**src/rtl/fsb_arbiter_if.sv**
```systemverilog
// Signal bundle linking the two Wishbone masters, the system controller config and the FSB pads.
// The slave modport is the arbiter's view; master is the view of everything around it.
interface fsb_arbiter_if #(
  parameter int ADDR_W = 24
);
  logic              SYNC_MODE;
  logic [6:0]        ASYNC_WAITCYCLE;

  logic [ADDR_W-1:0] M0_ADRi;
  logic [ADDR_W-1:0] M1_ADRi;
  logic [7:0]        M0_DATi;
  logic [7:0]        M1_DATi;
  logic [7:0]        M0_DATo;
  logic [7:0]        M1_DATo;
  logic              M0_WEi, M0_CYCi, M0_STBi, M0_ACKo;
  logic              M1_WEi, M1_CYCi, M1_STBi, M1_ACKo;

  logic [ADDR_W-1:0] FSB_ADRo;
  logic [7:0]        FSB_DATo;
  logic [7:0]        FSB_DATi;
  logic              FSB_WEo, FSB_CYCo, FSB_STBo, FSB_ACKi;

  logic              TIMEOUT_o;
  logic              TIMEOUT_CLRi;

  modport slave (
    input  SYNC_MODE, ASYNC_WAITCYCLE,
    input  M0_ADRi, M1_ADRi, M0_DATi, M1_DATi,
    input  M0_WEi, M0_CYCi, M0_STBi, M1_WEi, M1_CYCi, M1_STBi,
    output M0_DATo, M1_DATo, M0_ACKo, M1_ACKo,
    output FSB_ADRo, FSB_DATo, FSB_WEo, FSB_CYCo, FSB_STBo,
    input  FSB_DATi, FSB_ACKi,
    output TIMEOUT_o,
    input  TIMEOUT_CLRi
  );

  modport master (
    output SYNC_MODE, ASYNC_WAITCYCLE,
    output M0_ADRi, M1_ADRi, M0_DATi, M1_DATi,
    output M0_WEi, M0_CYCi, M0_STBi, M1_WEi, M1_CYCi, M1_STBi,
    input  M0_DATo, M1_DATo, M0_ACKo, M1_ACKo,
    input  FSB_ADRo, FSB_DATo, FSB_WEo, FSB_CYCo, FSB_STBo,
    output FSB_DATi, FSB_ACKi,
    input  TIMEOUT_o,
    output TIMEOUT_CLRi
  );
endinterface

```
**src/rtl/fsb_arbiter.sv**
```systemverilog
// Round-robin FSB arbiter for two 8-bit Wishbone masters, sync (ACK) or async (wait count) accesses.
// Define FSB_TIMEOUT_EN to abort sync accesses after 256 unacknowledged cycles.
module fsb_arbiter #(
  parameter int ADDR_W = 24
) (
  input logic         clk,
  input logic         rst,
  fsb_arbiter_if.slave bus
);

  localparam logic [1:0] IDLE   = 2'd0;
  localparam logic [1:0] ACCESS = 2'd1;
  localparam logic [1:0] DONE   = 2'd2;

  logic [1:0]        state;
  logic              last_m1;
  logic              grant_m1;
  logic              mode_sync;
  logic [6:0]        wait_cnt;
  logic [7:0]        rdata;
  logic              req0, req1, win1;
  logic [ADDR_W-1:0] win_adr;
  logic              timed_out;
  logic              finish;

  assign req0    = bus.M0_CYCi & bus.M0_STBi;
  assign req1    = bus.M1_CYCi & bus.M1_STBi;
  // On a tie the master that was not granted last takes the bus.
  assign win1    = req1 & (~req0 | ~last_m1);
  assign win_adr = win1 ? bus.M1_ADRi : bus.M0_ADRi;
  assign finish  = mode_sync ? (bus.FSB_ACKi | timed_out) : (wait_cnt == 7'd0);

  assign bus.M0_DATo = rdata;
  assign bus.M1_DATo = rdata;

`ifdef FSB_TIMEOUT_EN
  logic [7:0] to_cnt;
  logic       timeout_q;

  assign timed_out     = mode_sync & ~bus.FSB_ACKi & (to_cnt == 8'hFF);
  assign bus.TIMEOUT_o = timeout_q;

  always_ff @(posedge clk) begin
    if (rst) begin
      to_cnt    <= 8'd0;
      timeout_q <= 1'b0;
    end else begin
      to_cnt <= (state == ACCESS) ? to_cnt + 8'd1 : 8'd0;
      if (bus.TIMEOUT_CLRi)
        timeout_q <= 1'b0;
      else if (state == ACCESS && timed_out)
        timeout_q <= 1'b1;
    end
  end
`else
  logic unused_clr;

  assign timed_out     = 1'b0;
  assign bus.TIMEOUT_o = 1'b0;
  assign unused_clr    = bus.TIMEOUT_CLRi;
`endif

  always_ff @(posedge clk) begin
    if (rst) begin
      state        <= IDLE;
      last_m1      <= 1'b1;
      grant_m1     <= 1'b0;
      mode_sync    <= 1'b0;
      wait_cnt     <= 7'd0;
      rdata        <= 8'h00;
      bus.FSB_ADRo <= '0;
      bus.FSB_DATo <= 8'h00;
      bus.FSB_WEo  <= 1'b0;
      bus.FSB_CYCo <= 1'b0;
      bus.FSB_STBo <= 1'b0;
      bus.M0_ACKo  <= 1'b0;
      bus.M1_ACKo  <= 1'b0;
    end else begin
      case (state)
        IDLE: begin
          bus.M0_ACKo <= 1'b0;
          bus.M1_ACKo <= 1'b0;
          if (req0 | req1) begin
            grant_m1     <= win1;
            bus.FSB_ADRo <= win_adr;
            bus.FSB_DATo <= win1 ? bus.M1_DATi : bus.M0_DATi;
            bus.FSB_WEo  <= win1 ? bus.M1_WEi : bus.M0_WEi;
            bus.FSB_CYCo <= 1'b1;
            bus.FSB_STBo <= 1'b1;
            mode_sync    <= bus.SYNC_MODE;
            wait_cnt     <= bus.ASYNC_WAITCYCLE;
            state        <= ACCESS;
          end
        end
        ACCESS: begin
          if (finish) begin
            rdata        <= timed_out ? 8'hFF : bus.FSB_DATi;
            bus.FSB_WEo  <= 1'b0;
            bus.FSB_CYCo <= 1'b0;
            bus.FSB_STBo <= 1'b0;
            bus.M0_ACKo  <= ~grant_m1;
            bus.M1_ACKo  <= grant_m1;
            state        <= DONE;
          end else begin
            wait_cnt <= wait_cnt - 7'd1;
          end
        end
        DONE: begin
          bus.M0_ACKo <= 1'b0;
          bus.M1_ACKo <= 1'b0;
          last_m1     <= grant_m1;
          state       <= IDLE;
        end
        default: state <= IDLE;
      endcase
    end
  end

endmodule

```
**src/flat_wrapper.sv**
```systemverilog
// flat-port wrapper written by rule: the top's interface ports become plain ports
module fsb_arbiter_flat 
#(
  parameter int ADDR_W = 24
)
  (clk, rst, bus_SYNC_MODE, bus_ASYNC_WAITCYCLE, bus_M0_ADRi, bus_M1_ADRi, bus_M0_DATi, bus_M1_DATi, bus_M0_WEi, bus_M0_CYCi, bus_M0_STBi, bus_M1_WEi, bus_M1_CYCi, bus_M1_STBi, bus_M0_DATo, bus_M1_DATo, bus_M0_ACKo, bus_M1_ACKo, bus_FSB_ADRo, bus_FSB_DATo, bus_FSB_WEo, bus_FSB_CYCo, bus_FSB_STBo, bus_FSB_DATi, bus_FSB_ACKi, bus_TIMEOUT_o, bus_TIMEOUT_CLRi);
  fsb_arbiter_if #(.ADDR_W(ADDR_W)) bus_i ();
  input logic clk;
  input logic rst;
  input wire logic [$bits(bus_i.SYNC_MODE)-1:0] bus_SYNC_MODE;
  input wire logic [$bits(bus_i.ASYNC_WAITCYCLE)-1:0] bus_ASYNC_WAITCYCLE;
  input wire logic [$bits(bus_i.M0_ADRi)-1:0] bus_M0_ADRi;
  input wire logic [$bits(bus_i.M1_ADRi)-1:0] bus_M1_ADRi;
  input wire logic [$bits(bus_i.M0_DATi)-1:0] bus_M0_DATi;
  input wire logic [$bits(bus_i.M1_DATi)-1:0] bus_M1_DATi;
  input wire logic [$bits(bus_i.M0_WEi)-1:0] bus_M0_WEi;
  input wire logic [$bits(bus_i.M0_CYCi)-1:0] bus_M0_CYCi;
  input wire logic [$bits(bus_i.M0_STBi)-1:0] bus_M0_STBi;
  input wire logic [$bits(bus_i.M1_WEi)-1:0] bus_M1_WEi;
  input wire logic [$bits(bus_i.M1_CYCi)-1:0] bus_M1_CYCi;
  input wire logic [$bits(bus_i.M1_STBi)-1:0] bus_M1_STBi;
  output wire logic [$bits(bus_i.M0_DATo)-1:0] bus_M0_DATo;
  output wire logic [$bits(bus_i.M1_DATo)-1:0] bus_M1_DATo;
  output wire logic [$bits(bus_i.M0_ACKo)-1:0] bus_M0_ACKo;
  output wire logic [$bits(bus_i.M1_ACKo)-1:0] bus_M1_ACKo;
  output wire logic [$bits(bus_i.FSB_ADRo)-1:0] bus_FSB_ADRo;
  output wire logic [$bits(bus_i.FSB_DATo)-1:0] bus_FSB_DATo;
  output wire logic [$bits(bus_i.FSB_WEo)-1:0] bus_FSB_WEo;
  output wire logic [$bits(bus_i.FSB_CYCo)-1:0] bus_FSB_CYCo;
  output wire logic [$bits(bus_i.FSB_STBo)-1:0] bus_FSB_STBo;
  input wire logic [$bits(bus_i.FSB_DATi)-1:0] bus_FSB_DATi;
  input wire logic [$bits(bus_i.FSB_ACKi)-1:0] bus_FSB_ACKi;
  output wire logic [$bits(bus_i.TIMEOUT_o)-1:0] bus_TIMEOUT_o;
  input wire logic [$bits(bus_i.TIMEOUT_CLRi)-1:0] bus_TIMEOUT_CLRi;
  assign bus_i.SYNC_MODE = bus_SYNC_MODE;
  assign bus_i.ASYNC_WAITCYCLE = bus_ASYNC_WAITCYCLE;
  assign bus_i.M0_ADRi = bus_M0_ADRi;
  assign bus_i.M1_ADRi = bus_M1_ADRi;
  assign bus_i.M0_DATi = bus_M0_DATi;
  assign bus_i.M1_DATi = bus_M1_DATi;
  assign bus_i.M0_WEi = bus_M0_WEi;
  assign bus_i.M0_CYCi = bus_M0_CYCi;
  assign bus_i.M0_STBi = bus_M0_STBi;
  assign bus_i.M1_WEi = bus_M1_WEi;
  assign bus_i.M1_CYCi = bus_M1_CYCi;
  assign bus_i.M1_STBi = bus_M1_STBi;
  assign bus_M0_DATo = bus_i.M0_DATo;
  assign bus_M1_DATo = bus_i.M1_DATo;
  assign bus_M0_ACKo = bus_i.M0_ACKo;
  assign bus_M1_ACKo = bus_i.M1_ACKo;
  assign bus_FSB_ADRo = bus_i.FSB_ADRo;
  assign bus_FSB_DATo = bus_i.FSB_DATo;
  assign bus_FSB_WEo = bus_i.FSB_WEo;
  assign bus_FSB_CYCo = bus_i.FSB_CYCo;
  assign bus_FSB_STBo = bus_i.FSB_STBo;
  assign bus_i.FSB_DATi = bus_FSB_DATi;
  assign bus_i.FSB_ACKi = bus_FSB_ACKi;
  assign bus_TIMEOUT_o = bus_i.TIMEOUT_o;
  assign bus_i.TIMEOUT_CLRi = bus_TIMEOUT_CLRi;
  fsb_arbiter #(.ADDR_W(ADDR_W)) u_core (.clk(clk), .rst(rst), .bus(bus_i));
endmodule
```
**config.mk**
```make
export PLATFORM = asap7
export DESIGN_NAME = fsb_arbiter_flat
export DESIGN_NICKNAME = d
export VERILOG_FILES = /design/src/rtl/fsb_arbiter_if.sv /design/src/rtl/fsb_arbiter.sv /design/src/flat_wrapper.sv
export SDC_FILE = /design/constraint.sdc
export NUM_CORES = 1
export LEC_CHECK = 0
export BUFFER_PORTS_ARGS = -buffer_cell BUFx4_ASAP7_75t_R
export CAP_MARGIN = 30
export CORE_ASPECT_RATIO = 0.9
export CORE_MARGIN = 0.5
export CORE_UTILIZATION = 49
export CORNER = BC
export DETAILED_ROUTE_END_ITERATION = 8
export PLACE_DENSITY = 0.82
export SKIP_CTS_REPAIR_TIMING = 1
export SLEW_MARGIN = 5
export SYNTH_ARGS = -nofsm -noshare
export SYNTH_HDL_FRONTEND = slang
export SYNTH_SLANG_ARGS = --single-unit
export TNS_END_PERCENT = 100
```
**constraint.sdc**
```tcl
# times in ps, capacitances in fF
create_clock -name clk -period 200 [get_ports clk]
set_input_delay 40 -clock clk [delete_from_list [all_inputs] [get_ports clk]]
set_output_delay 40 -clock clk [all_outputs]
set_load 2 [all_outputs]
```
==> results of run 1 <==
## critical path, delay by kind of cell (launching register included)
family	cells	cell delay, ps
DFF	1	52
AOI/OAI and AO/OA	3	119
## how the worst min path moves through the flow
| stage | cells after the start | endpoint | slack (ps) |
|---|---|---|---|
| floorplan | 2 | u_core.bus.M0_ACKo | 43 |
| global placement | 2 | u_core.bus.M0_ACKo | 45 |
| detailed placement | 2 | u_core.bus.M1_ACKo | 45 |
| CTS | 2 | u_core.wait_cnt[0] | 16 |
| global route | 2 | u_core.bus.M0_DATo[0] | 13 |
| finish | 2 | u_core.bus.M0_DATo[0] | 16 |
## power by group
part	internal, mW	switching (mW)	total [mW]	leakage, nW
Clock	0.174	0.148	0.321	1.21
Sequential	0.517	0.0425	0.559	9.03
Combinational	0.304	0.232	0.535	27.5
## registers in the layout, indices dropped and copies added (netlist names)
name	count
u_core.bus.FSB_ADRo	24
u_core.bus.FSB_DATo	8
u_core.bus.M0_DATo	8
u_core.wait_cnt	7
u_core.state	2
u_core.bus.FSB_CYCo	1
u_core.bus.FSB_WEo	1
u_core.bus.M0_ACKo	1
u_core.bus.M1_ACKo	1
u_core.grant_m1	1
u_core.last_m1	1
u_core.mode_sync	1
## Yosys cell counts
master,count
OA211x2,42
BUFx2,34
INVx1,48
OAI21x1,9
BUFx3,2
AO32x1,8
OR3x1,3
NAND2x1,42
AO21x1,49
BUFx6f,2
AND4x1,2
TIELOx1,1
AND3x1,6
DFFHQNx1,56
OA21x2,1
AND2x2,39
AND3x2,1
NOR2x1,9
OR4x1,2
AOI21x1,1
AOI221x1,1
AO22x1,2
## kinds of logic (layout without fill, tap and decap cells)
group	Yosys count	after routing	share of synthesized area, %
DFF	56	56	38.5
and+or+nand+nor	104	104	21.6
buffers and inverters	86	208	11.9
other	1	1	0.103
AOI/OAI and AO/OA	113	113	27.9
## area by class of cell
class | count | area, um2 | share of cell area, %
clock inverters | 1 | 0.102 | 0.175
multi-input cells | 217 | 21.0 | 36.2
flip-flops and latches | 56 | 16.3 | 28.1
inverters | 48 | 2.10 | 3.61
well taps | 64 | 1.87 | 3.21
tie cells | 1 | 0.0437 | 0.0752
clock buffers | 7 | 1.24 | 2.13
repair buffers | 152 | 15.5 | 26.6
## routing by layer
layer	vias to the layer above	track usage [%]
M1	1426	-
M2	1726	22.3
M3	213	20.1
M4	82	3.45
M5	0	3.73
M6	0	0
M7	-	0
## per-stage QoR
stage                     instance area, um2  power [mW]  setup slack (ps)  utilization, %
after floorplan                         42.4       0.940              14.4               -
after global placement                  56.8        1.10             -5.68            67.6
after detailed placement                56.8        1.11             -7.18            67.6
after CTS                               58.1        1.42              6.26            69.2
after global routing                    58.2        1.45              1.04            69.3
final                                   58.2        1.42              7.94            69.3
==> results.md, run 1 <==
* Crit-path max FO at 33
* # H-tree levels at 2
* Reg-to-Reg Start: u_core.last_m1
* Worst Hold Class: input pin to flip-flop
* Clock slew at reported path FFs at 42 ps
* Min-delay src: bus_FSB_DATi[0]
* Detailed Route Iter0 Violations at 104
* Achievable frequency at 5210 MHz
* Worst Path Required at 236 ps
* Sequential fraction of the synthesis area at 38.5%
* Crit path DAT at 228 ps
* CTS Sinks at 56
* Most frequent cells in the layout: 141 x BUFx4, 56 x DFFHQNx1, 48 x INVx1, 48 x AO21x1
* Minimum clock period at 192 ps
* Mapped Area at 42.4 um2
* DRT Pass-1 Iters at 2
* Gr usage total at 10.1%
* Total core area at 84.0 um2
* Mapped Nets at 450
* Fillers at 489
* Die area at 106 um2
* Largest area contributor in the netlist: DFFHQNx1
* Worst-skew pair later-pin latency at 44 ps
* Post-DP HPWL at 643 um
* Outcome: completed
* MaxCap Viol Count at 0
* Dpl cells at 537
* N_diodes at 0
* Final Hold Viols at 0
* # DRC at 0
* CTS root buffer: BUFx2
* Synth Warn # at 1
* Worst vdd ir at 0.00924 V
* CP startpoint: u_core.last_m1
* Largest net degree at the start of global routing at 52
* Routed wire per std cell at 1.58 um
* GR Overflow Total at 0
* CP max stage cell: OAI21x1
* Fin cells at 546
* Worst r2r path cells at 3
* M2 wire length at 319 um
* CP Launch Type: flip-flop
* Final setup fails at 0
* Final worst-path cycle share at 96.0%
* Vias in the first global route at 3448
* Slew Viols, Final at 0
* Num CTS Buffers at 5
* Clk buf depth at 2
* Number of synthesized register bits at 56
* Worst hold slack at 15.6 ps
* Final clock skew at 4.37 ps
* Crit Reg-Reg Endpoint: u_core.bus.FSB_DATo[3]
* Relative slew slack at 47.1%
* Worst Setup EP: u_core.bus.FSB_DATo[3]
* M4 WL post-DR at 91 um
* Routability congestion estimate at 0.526
* Synthesis-to-layout area growth at 37.1%
* CTS tree: done
* RSZ-0062 raised after global routing: no
* Setup TNS at 0 ps
* # port buffers at 141
* Final #Nets at 571
* Die Wd at 10.8 um
* CP Capture Type: flip-flop
* Initial Utilization at 50.5%
* Synth top area cells: DFFHQNx1 38%, OA211x2 12%, AO21x1 10%
* First-pass GRT wire length at 1410 um
* Top-level port count at 144
* Die Y at 9.83 um
* Cells along the critical path: OAI21x1 -> AO21x1 -> OA211x2
* M3 wire len at 401 um
* # rows at 32
* CP max stage delay at 72 ps
* Most common cell after layout, fill and taps aside: BUFx4
* Yosys cell types at 22
* Worst Max-Slew Pin Slew at 169 ps
* Average cell area after synthesis at 0.118 um2
* Power density cells at 24300 nW/um2
* Via Count at 3447
* Drt total wl at 863 um
* Reg2reg setup slack at 8 ps
* Final ANT Viol Nets at 0
* Share of the synthesized area in the top cell type at 38.5%
* Highest metal used: M5
* Share of cells above drive strength 1 at 50.6%
* Via-per-instance ratio at 6.31
* Critical path class: flip-flop to flip-flop
* Leakage at 37.8 nW
* Synth Instances at 360
No activity file was read; power rests on OpenSTA's default activity.
==> run 2, diff against run 1 <==
--- a/config.mk
+++ b/config.mk
@@ -13,6 +13,7 @@
 export CORNER = BC
 export DETAILED_ROUTE_END_ITERATION = 8
 export PLACE_DENSITY = 0.82
+export SETUP_SLACK_MARGIN = 50.0
 export SKIP_CTS_REPAIR_TIMING = 1
 export SLEW_MARGIN = 5
 export SYNTH_ARGS = -nofsm -noshare
==> results.md, run 2 (synthesis gave the netlist of run 1 again) <==
* Share of cells above drive strength 1 at 65.5% (+15 points)
* Clk buf depth at 2 (unchanged)
* Leakage at 54.4 nW (+44%)
* Comb pwr share at 50.2% (+12 points)
* Gr usage total at 10.3% (+0.17 points)
* Crit-path max FO at 6 (-82%)
* Worst hold slack at 18.4 ps (+2.83 ps)
* Critical path class: flip-flop to flip-flop
* Clock slew at reported path FFs at 38 ps (-4 ps)
* Synthesis-to-layout area growth at 67.8%
* CTS Sinks at 56 (unchanged)
* Max reg flops at 24 (unchanged)
* Routability congestion estimate at 0.520 (-0.99%)
* Achievable frequency at 5600 MHz (+7.6%)
* Largest net degree at the start of global routing at 67 (+29%)
* Via Count at 3888 (+13%)
* # port buffers at 141 (unchanged)
* Slew Viols, Final at 0 (unchanged)
* CP max stage cell: DFFHQNx1
* Worst Max-Slew Pin Slew at 64.1 ps (-105 ps)
* Relative slew slack at 80.0% (+33 points)
* Flip-flop and latch area at 16.3 um2 (about the same)
* Post-DP HPWL at 662 um (+2.8%)
* RSZ-0062 raised after global routing: yes
* Fillers at 367 (-25%)
* Worst Hold Class: input pin to flip-flop
* Worst vdd ir at 0.00727 V (-21%)
* Total core area at 84.0 um2 (unchanged)
* CP Capture Type: flip-flop
* Final worst-path cycle share at 89.2% (-6.8 points)
* DRT Pass-1 Iters at 3 (+1)
* Net Sw Frac at 31.1% (+1.3 points)
* Final #Nets at 640 (+12%)
* # H-tree levels at 2 (unchanged)
* M3 wire len at 539 um (+34%)
* Minimum clock period at 178 ps (-13.6 ps)
* Crit path DAT at 222 ps (-6 ps)
* Routed wire per std cell at 1.77 um (+12%)
* # DRC at 0 (unchanged)
* Outcome: completed
* Post-layout util at 84.8% (+16 points)
* Internal power at 1.13 mW (+13%)
* Num CTS Buffers at 5 (unchanged)
* P_sw at 0.508 mW (+20%)
* Die Y at 9.83 um (unchanged)
* Die area at 106 um2 (unchanged)
* GR Overflow Total at 0 (unchanged)
* M4 WL post-DR at 119 um (+31%)
* Final Hold Viols at 0 (unchanged)
* CP max stage delay at 48 ps (-24 ps)
* Cells along the critical path: AND3x4 -> AO32x1 -> BUFx6f -> BUFx3 -> AO21x1 -> OA211x2
* N_diodes at 0 (unchanged)
* Biggest register: u_core.bus.FSB_ADRo
* MaxCap Viol Count at 0 (unchanged)
* Multi-input gate area at 24.6 um2 (+17%)
* CTS tree: done
* Top-level port count at 144 (unchanged)
* CTS root buffer: BUFx2
* Initial Utilization at 50.5% (unchanged)
* Total power at 1.64 mW (+15%)
* Most frequent cells in the layout: 89 x BUFx4, 57 x BUFx3, 55 x DFFHQNx1, 48 x AO21x1, 42 x OA211x2
* Die Wd at 10.8 um (unchanged)
* Drt total wl at 1090 um (+26%)
* # rows at 32 (unchanged)
* Via-per-instance ratio at 6.32 (+0.14%)
* Final setup fails at 0 (unchanged)
* Vias in the first global route at 3433 (-0.44%)
* Worst Path Required at 244 ps (+8 ps)
* Final clock skew at 5.30 ps (+0.930 ps)
* Clock power frac at 15.6% (-7.1 points)
* Power density cells at 23000 nW/um2 (-5.7%)
* Setup TNS at 0 ps (unchanged)
* Final ANT Viol Nets at 0 (unchanged)
* M2 wire length at 385 um (+21%)
* Worst-skew pair later-pin latency at 45 ps (about the same)
* Most common cell after layout, fill and taps aside: BUFx4
* CP Launch Type: flip-flop
* Reg2reg setup slack at 22 ps (+14 ps)
* Sequential fraction of design power at 34.3% (-5.2 points)
* Detailed Route Iter0 Violations at 75 (-28%)
* First-pass GRT wire length at 1440 um (+2.1%)
-- run 2: changes by cell type in the layout (fill, tap and decap cells not counted), moves of 23 or more --
| cell | previous run | this run |
|---|---|---|
| AND2x2 | 39 | 16 |
| AND2x4 | 0 | 23 |
| BUFx3 | 9 | 57 |
| BUFx4 | 141 | 89 |
| BUFx4f | 0 | 37 |
| BUFx6f | 2 | 30 |
| NAND2x1 | 42 | 8 |
| NAND2x2 | 0 | 34 |
-- run 2: power by group through the flow --
stage          Sequential (mW)  Combinational (mW)  Clock (mW)
5_1_grt                  0.564               0.848       0.263
3_5_place_dp             0.583               0.580           0
2_1_floorplan            0.578               0.421           0
6_report                 0.560               0.821       0.254
4_1_cts                  0.567               0.582       0.251
3_3_place_gp             0.582               0.575           0
-- run 2: metrics by stage --
step                      std cells  cell area [um2]  setup WS, ps
after detailed placement        540             60.1          10.5
after global placement          540             60.1          11.7
after CTS                       548             61.0          9.13
after global routing            615             71.2          18.5
after floorplan                 360             46.0          14.5
final                           615             71.2          21.5
-- run 2: layer usage --
metal	vias to the layer above	global-route usage, %	share of wire, %
M5	0	3.53	4.0
M3	256	19.8	50
M6	0	0	0
M7	-	0	0
M4	73	3.88	11
M1	1564	-	-
M2	1995	23.3	35
-- run 2: final timing paths --
| kind | startpoint | end | cells after the start |
|---|---|---|---|
| setup / recovery | u_core.wait_cnt[2] | u_core.bus.M0_DATo[4] | 6 |
| hold / removal | bus_ASYNC_WAITCYCLE[0] | u_core.wait_cnt[0] | 3 |
| setup reg to reg | u_core.wait_cnt[2] | u_core.bus.M0_DATo[4] | 6 |
| hold reg to reg | u_core.bus.M1_ACKo | u_core.bus.M1_ACKo | 2 |
-- run 2: final cells by class --
cell class | instances | share of cell area [%]
multi-input combinational | 217 | 34.5
inverter | 48 | 3.15
clock buffer | 8 | 1.33
timing repair buffer | 221 | 35.4
sequential | 56 | 22.9
tap | 64 | 2.62
tie | 1 | 0.0614
-- run 2: worst max-delay path: cells and delay by family (launching register included) --
kind | cells | cell delay, ps
flip-flops | 1 | 48
buffers and inverters | 2 | 34
AND/OR/NAND/NOR | 1 | 23
AO/OA/AOI/OAI | 3 | 70
==> run 3, diff against run 2 <==
--- a/config.mk
+++ b/config.mk
@@ -5,14 +5,14 @@
 export SDC_FILE = /design/constraint.sdc
 export NUM_CORES = 1
 export LEC_CHECK = 0
-export BUFFER_PORTS_ARGS = -buffer_cell BUFx4_ASAP7_75t_R
 export CAP_MARGIN = 30
 export CORE_ASPECT_RATIO = 0.9
 export CORE_MARGIN = 0.5
-export CORE_UTILIZATION = 49
+export CORE_UTILIZATION = 50
 export CORNER = BC
 export DETAILED_ROUTE_END_ITERATION = 8
-export PLACE_DENSITY = 0.82
+export DONT_BUFFER_PORTS = 1
+export PLACE_DENSITY = 0.68
 export SETUP_SLACK_MARGIN = 50.0
 export SKIP_CTS_REPAIR_TIMING = 1
 export SLEW_MARGIN = 5
==> results.md, run 3 (synthesis gave the netlist of run 1 again) <==
* Outcome: completed
* Detailed Route Iter0 Violations at 88 (+17%)
* Largest net degree at the start of global routing at 35 (-48%)
* Min-delay src: bus_ASYNC_WAITCYCLE[0]
* Most frequent cells in the layout: 56 x DFFHQNx1, 48 x AO21x1, 46 x INVx1, 42 x OA211x2, 33 x BUFx3
* Relative slew slack at 84.1% (+4.1 points)
* Vias in the first global route at 2868 (-16%)
* CP Launch Type: flip-flop
* CTS Sinks at 56 (unchanged)
* Placed Area at 45.4 um2 (-24%)
* DRT Pass-1 Iters at 3 (unchanged)
* Die Y at 9.74 um (-0.91%)
* Worst r2r path cells at 6 (unchanged)
* Routability congestion estimate at 0.509 (-2.1%)
* Final setup fails at 0 (unchanged)
* Die area at 104 um2 (-1.8%)
* Final worst-path cycle share at 87.9% (-1.4 points)
* CTS tree: done
* Most common cell after layout, fill and taps aside: DFFHQNx1
* Achievable frequency at 5690 MHz (+1.6%)
* Initial Utilization at 50.8% (+0.28 points)
* # DRC at 0 (unchanged)
* Power density cells at 25300 nW/um2 (+10%)
* First-pass GRT wire length at 1180 um (-18%)
* Slew Viols, Final at 0 (unchanged)
* Final clock skew at 3.78 ps (-1.51 ps)
* Reg2reg setup slack at 24 ps (+3 ps)
* Routed wire per std cell at 1.78 um (+0.66%)
* MaxCap Viol Count at 0 (unchanged)
* # port buffers at 0 (-100%)
* N_diodes at 0 (unchanged)
* RSZ-0062 raised after global routing: yes
* Post-DP HPWL at 550 um (-17%)
* Fillers at 429 (+17%)
* Setup TNS at 0 ps (unchanged)
* Via Count at 3009 (-23%)
* Synthesis-to-layout area growth at 16.6%
* CTS root buffer: BUFx2
* Die Wd at 10.7 um (-0.92%)
* Max reg flops at 24 (unchanged)
* Gr usage total at 8.61% (-1.7 points)
* Minimum clock period at 176 ps (-2.78 ps)
* CP Capture Type: flip-flop
* Via-per-instance ratio at 6.87 (+8.7%)
* # rows at 32 (unchanged)
* Critical path class: flip-flop to flip-flop
* GR Overflow Total at 0 (unchanged)
* Leakage at 33.6 nW (-38%)
* Worst Hold Class: input pin to flip-flop
* Worst-skew pair later-pin latency at 41 ps (-3 ps)
* Total core area at 83.5 um2 (-0.56%)
* Crit path DAT at 208 ps (-14 ps)
* Top-level port count at 144 (unchanged)
* Design area at 49.5 um2 (-31%)
* Worst vdd ir at 0.00548 V (-25%)
* Final Hold Viols at 0 (unchanged)
* CP startpoint: u_core.wait_cnt[0]
* Final ANT Viol Nets at 0 (unchanged)
* Clock slew at reported path FFs at 35 ps (-4 ps)
* Crit Reg-Reg Endpoint: u_core.wait_cnt[4]
* Num CTS Buffers at 5 (unchanged)
* Final #Nets at 464 (-28%)
* Drt total wl at 780 um (-28%)
* Clk buf depth at 2 (unchanged)
* Share of cells above drive strength 1 at 43.3% (-22 points)
* # H-tree levels at 2 (unchanged)
* Biggest register: u_core.bus.FSB_ADRo
* Reg-to-Reg Start: u_core.wait_cnt[0]
* Worst Path Required at 233 ps (-11 ps)
* Worst Setup EP: u_core.wait_cnt[4]
* Worst Max-Slew Pin Slew at 50.9 ps (-13.2 ps)
* Crit-path max FO at 5 (-1)
[run 3: cell types whose count changed in the layout (fill, tap and decap cells not counted), sizes merged]
cell	before	now
BUF	229	52
[run 3: cell type report]
| class | count | area, um2 | share of cell area (%) |
|---|---|---|---|
| clock buffer | 7 | 0.671 | 1.35 |
| multi-input combinational | 217 | 23.9 | 48.2 |
| tap | 64 | 1.87 | 3.77 |
| inverter | 48 | 2.13 | 4.30 |
| tie | 1 | 0.0437 | 0.0884 |
| sequential | 56 | 16.3 | 33.0 |
| timing repair buffer | 45 | 4.61 | 9.31 |
[run 3: worst max-delay path, stage by stage, from the launching register on]
cell	delay [ps]
DFFHQNx1	47
BUFx3	20
AND4x2	30
BUFx6f	14
AND3x1	21
AO22x1	16
AO32x1	18
[run 3: per-stage QoR]
stage / setup WS (ps) / total power [mW] / utilization, % / hold slack (ps) / std cells
4_1_cts: 15.8 / 1.18 / 55.2 / -10.6 / 407
3_5_place_dp: 16.3 / 0.995 / 54.4 / 38.7 / 400
6_report: 24.3 / 1.25 / 59.3 / 1.22 / 438
5_1_grt: 20.5 / 1.29 / 59.3 / 0.275 / 438
2_1_floorplan: 14.5 / 0.999 / - / 43.3 / 360
3_3_place_gp: 17.2 / 0.992 / 54.4 / 38.2 / 400
[run 3: report_power, final]
group | internal, mW | total [mW] | leakage [nW] | switching (mW)
Clock | 0.0748 | 0.199 | 0.489 | 0.124
Combinational | 0.254 | 0.498 | 24.1 | 0.244
Sequential | 0.516 | 0.557 | 9.03 | 0.0409
Total | 0.844 | 1.25 | 33.6 | 0.409
[run 3: worst min-delay path by stage]
stage,endpoint,slack (ps),cells past startpoint
floorplan,u_core.bus.M0_ACKo,43,2
global placement,u_core.wait_cnt[0],38,1
detailed placement,u_core.wait_cnt[0],39,1
CTS,u_core.wait_cnt[0],-11,1
global route,u_core.bus.M0_DATo[6],0.3,1
finish,u_core.wait_cnt[0],1,2
[run 3: per-layer routing]
layer	GRT usage [%]	vias up	wire length (um)
M3	15.7	213	338
M6	0	0	0
M5	2.78	0	34
M7	0	-	0
M2	20.1	1505	313
M4	3.85	80	93
M1	-	1211	-
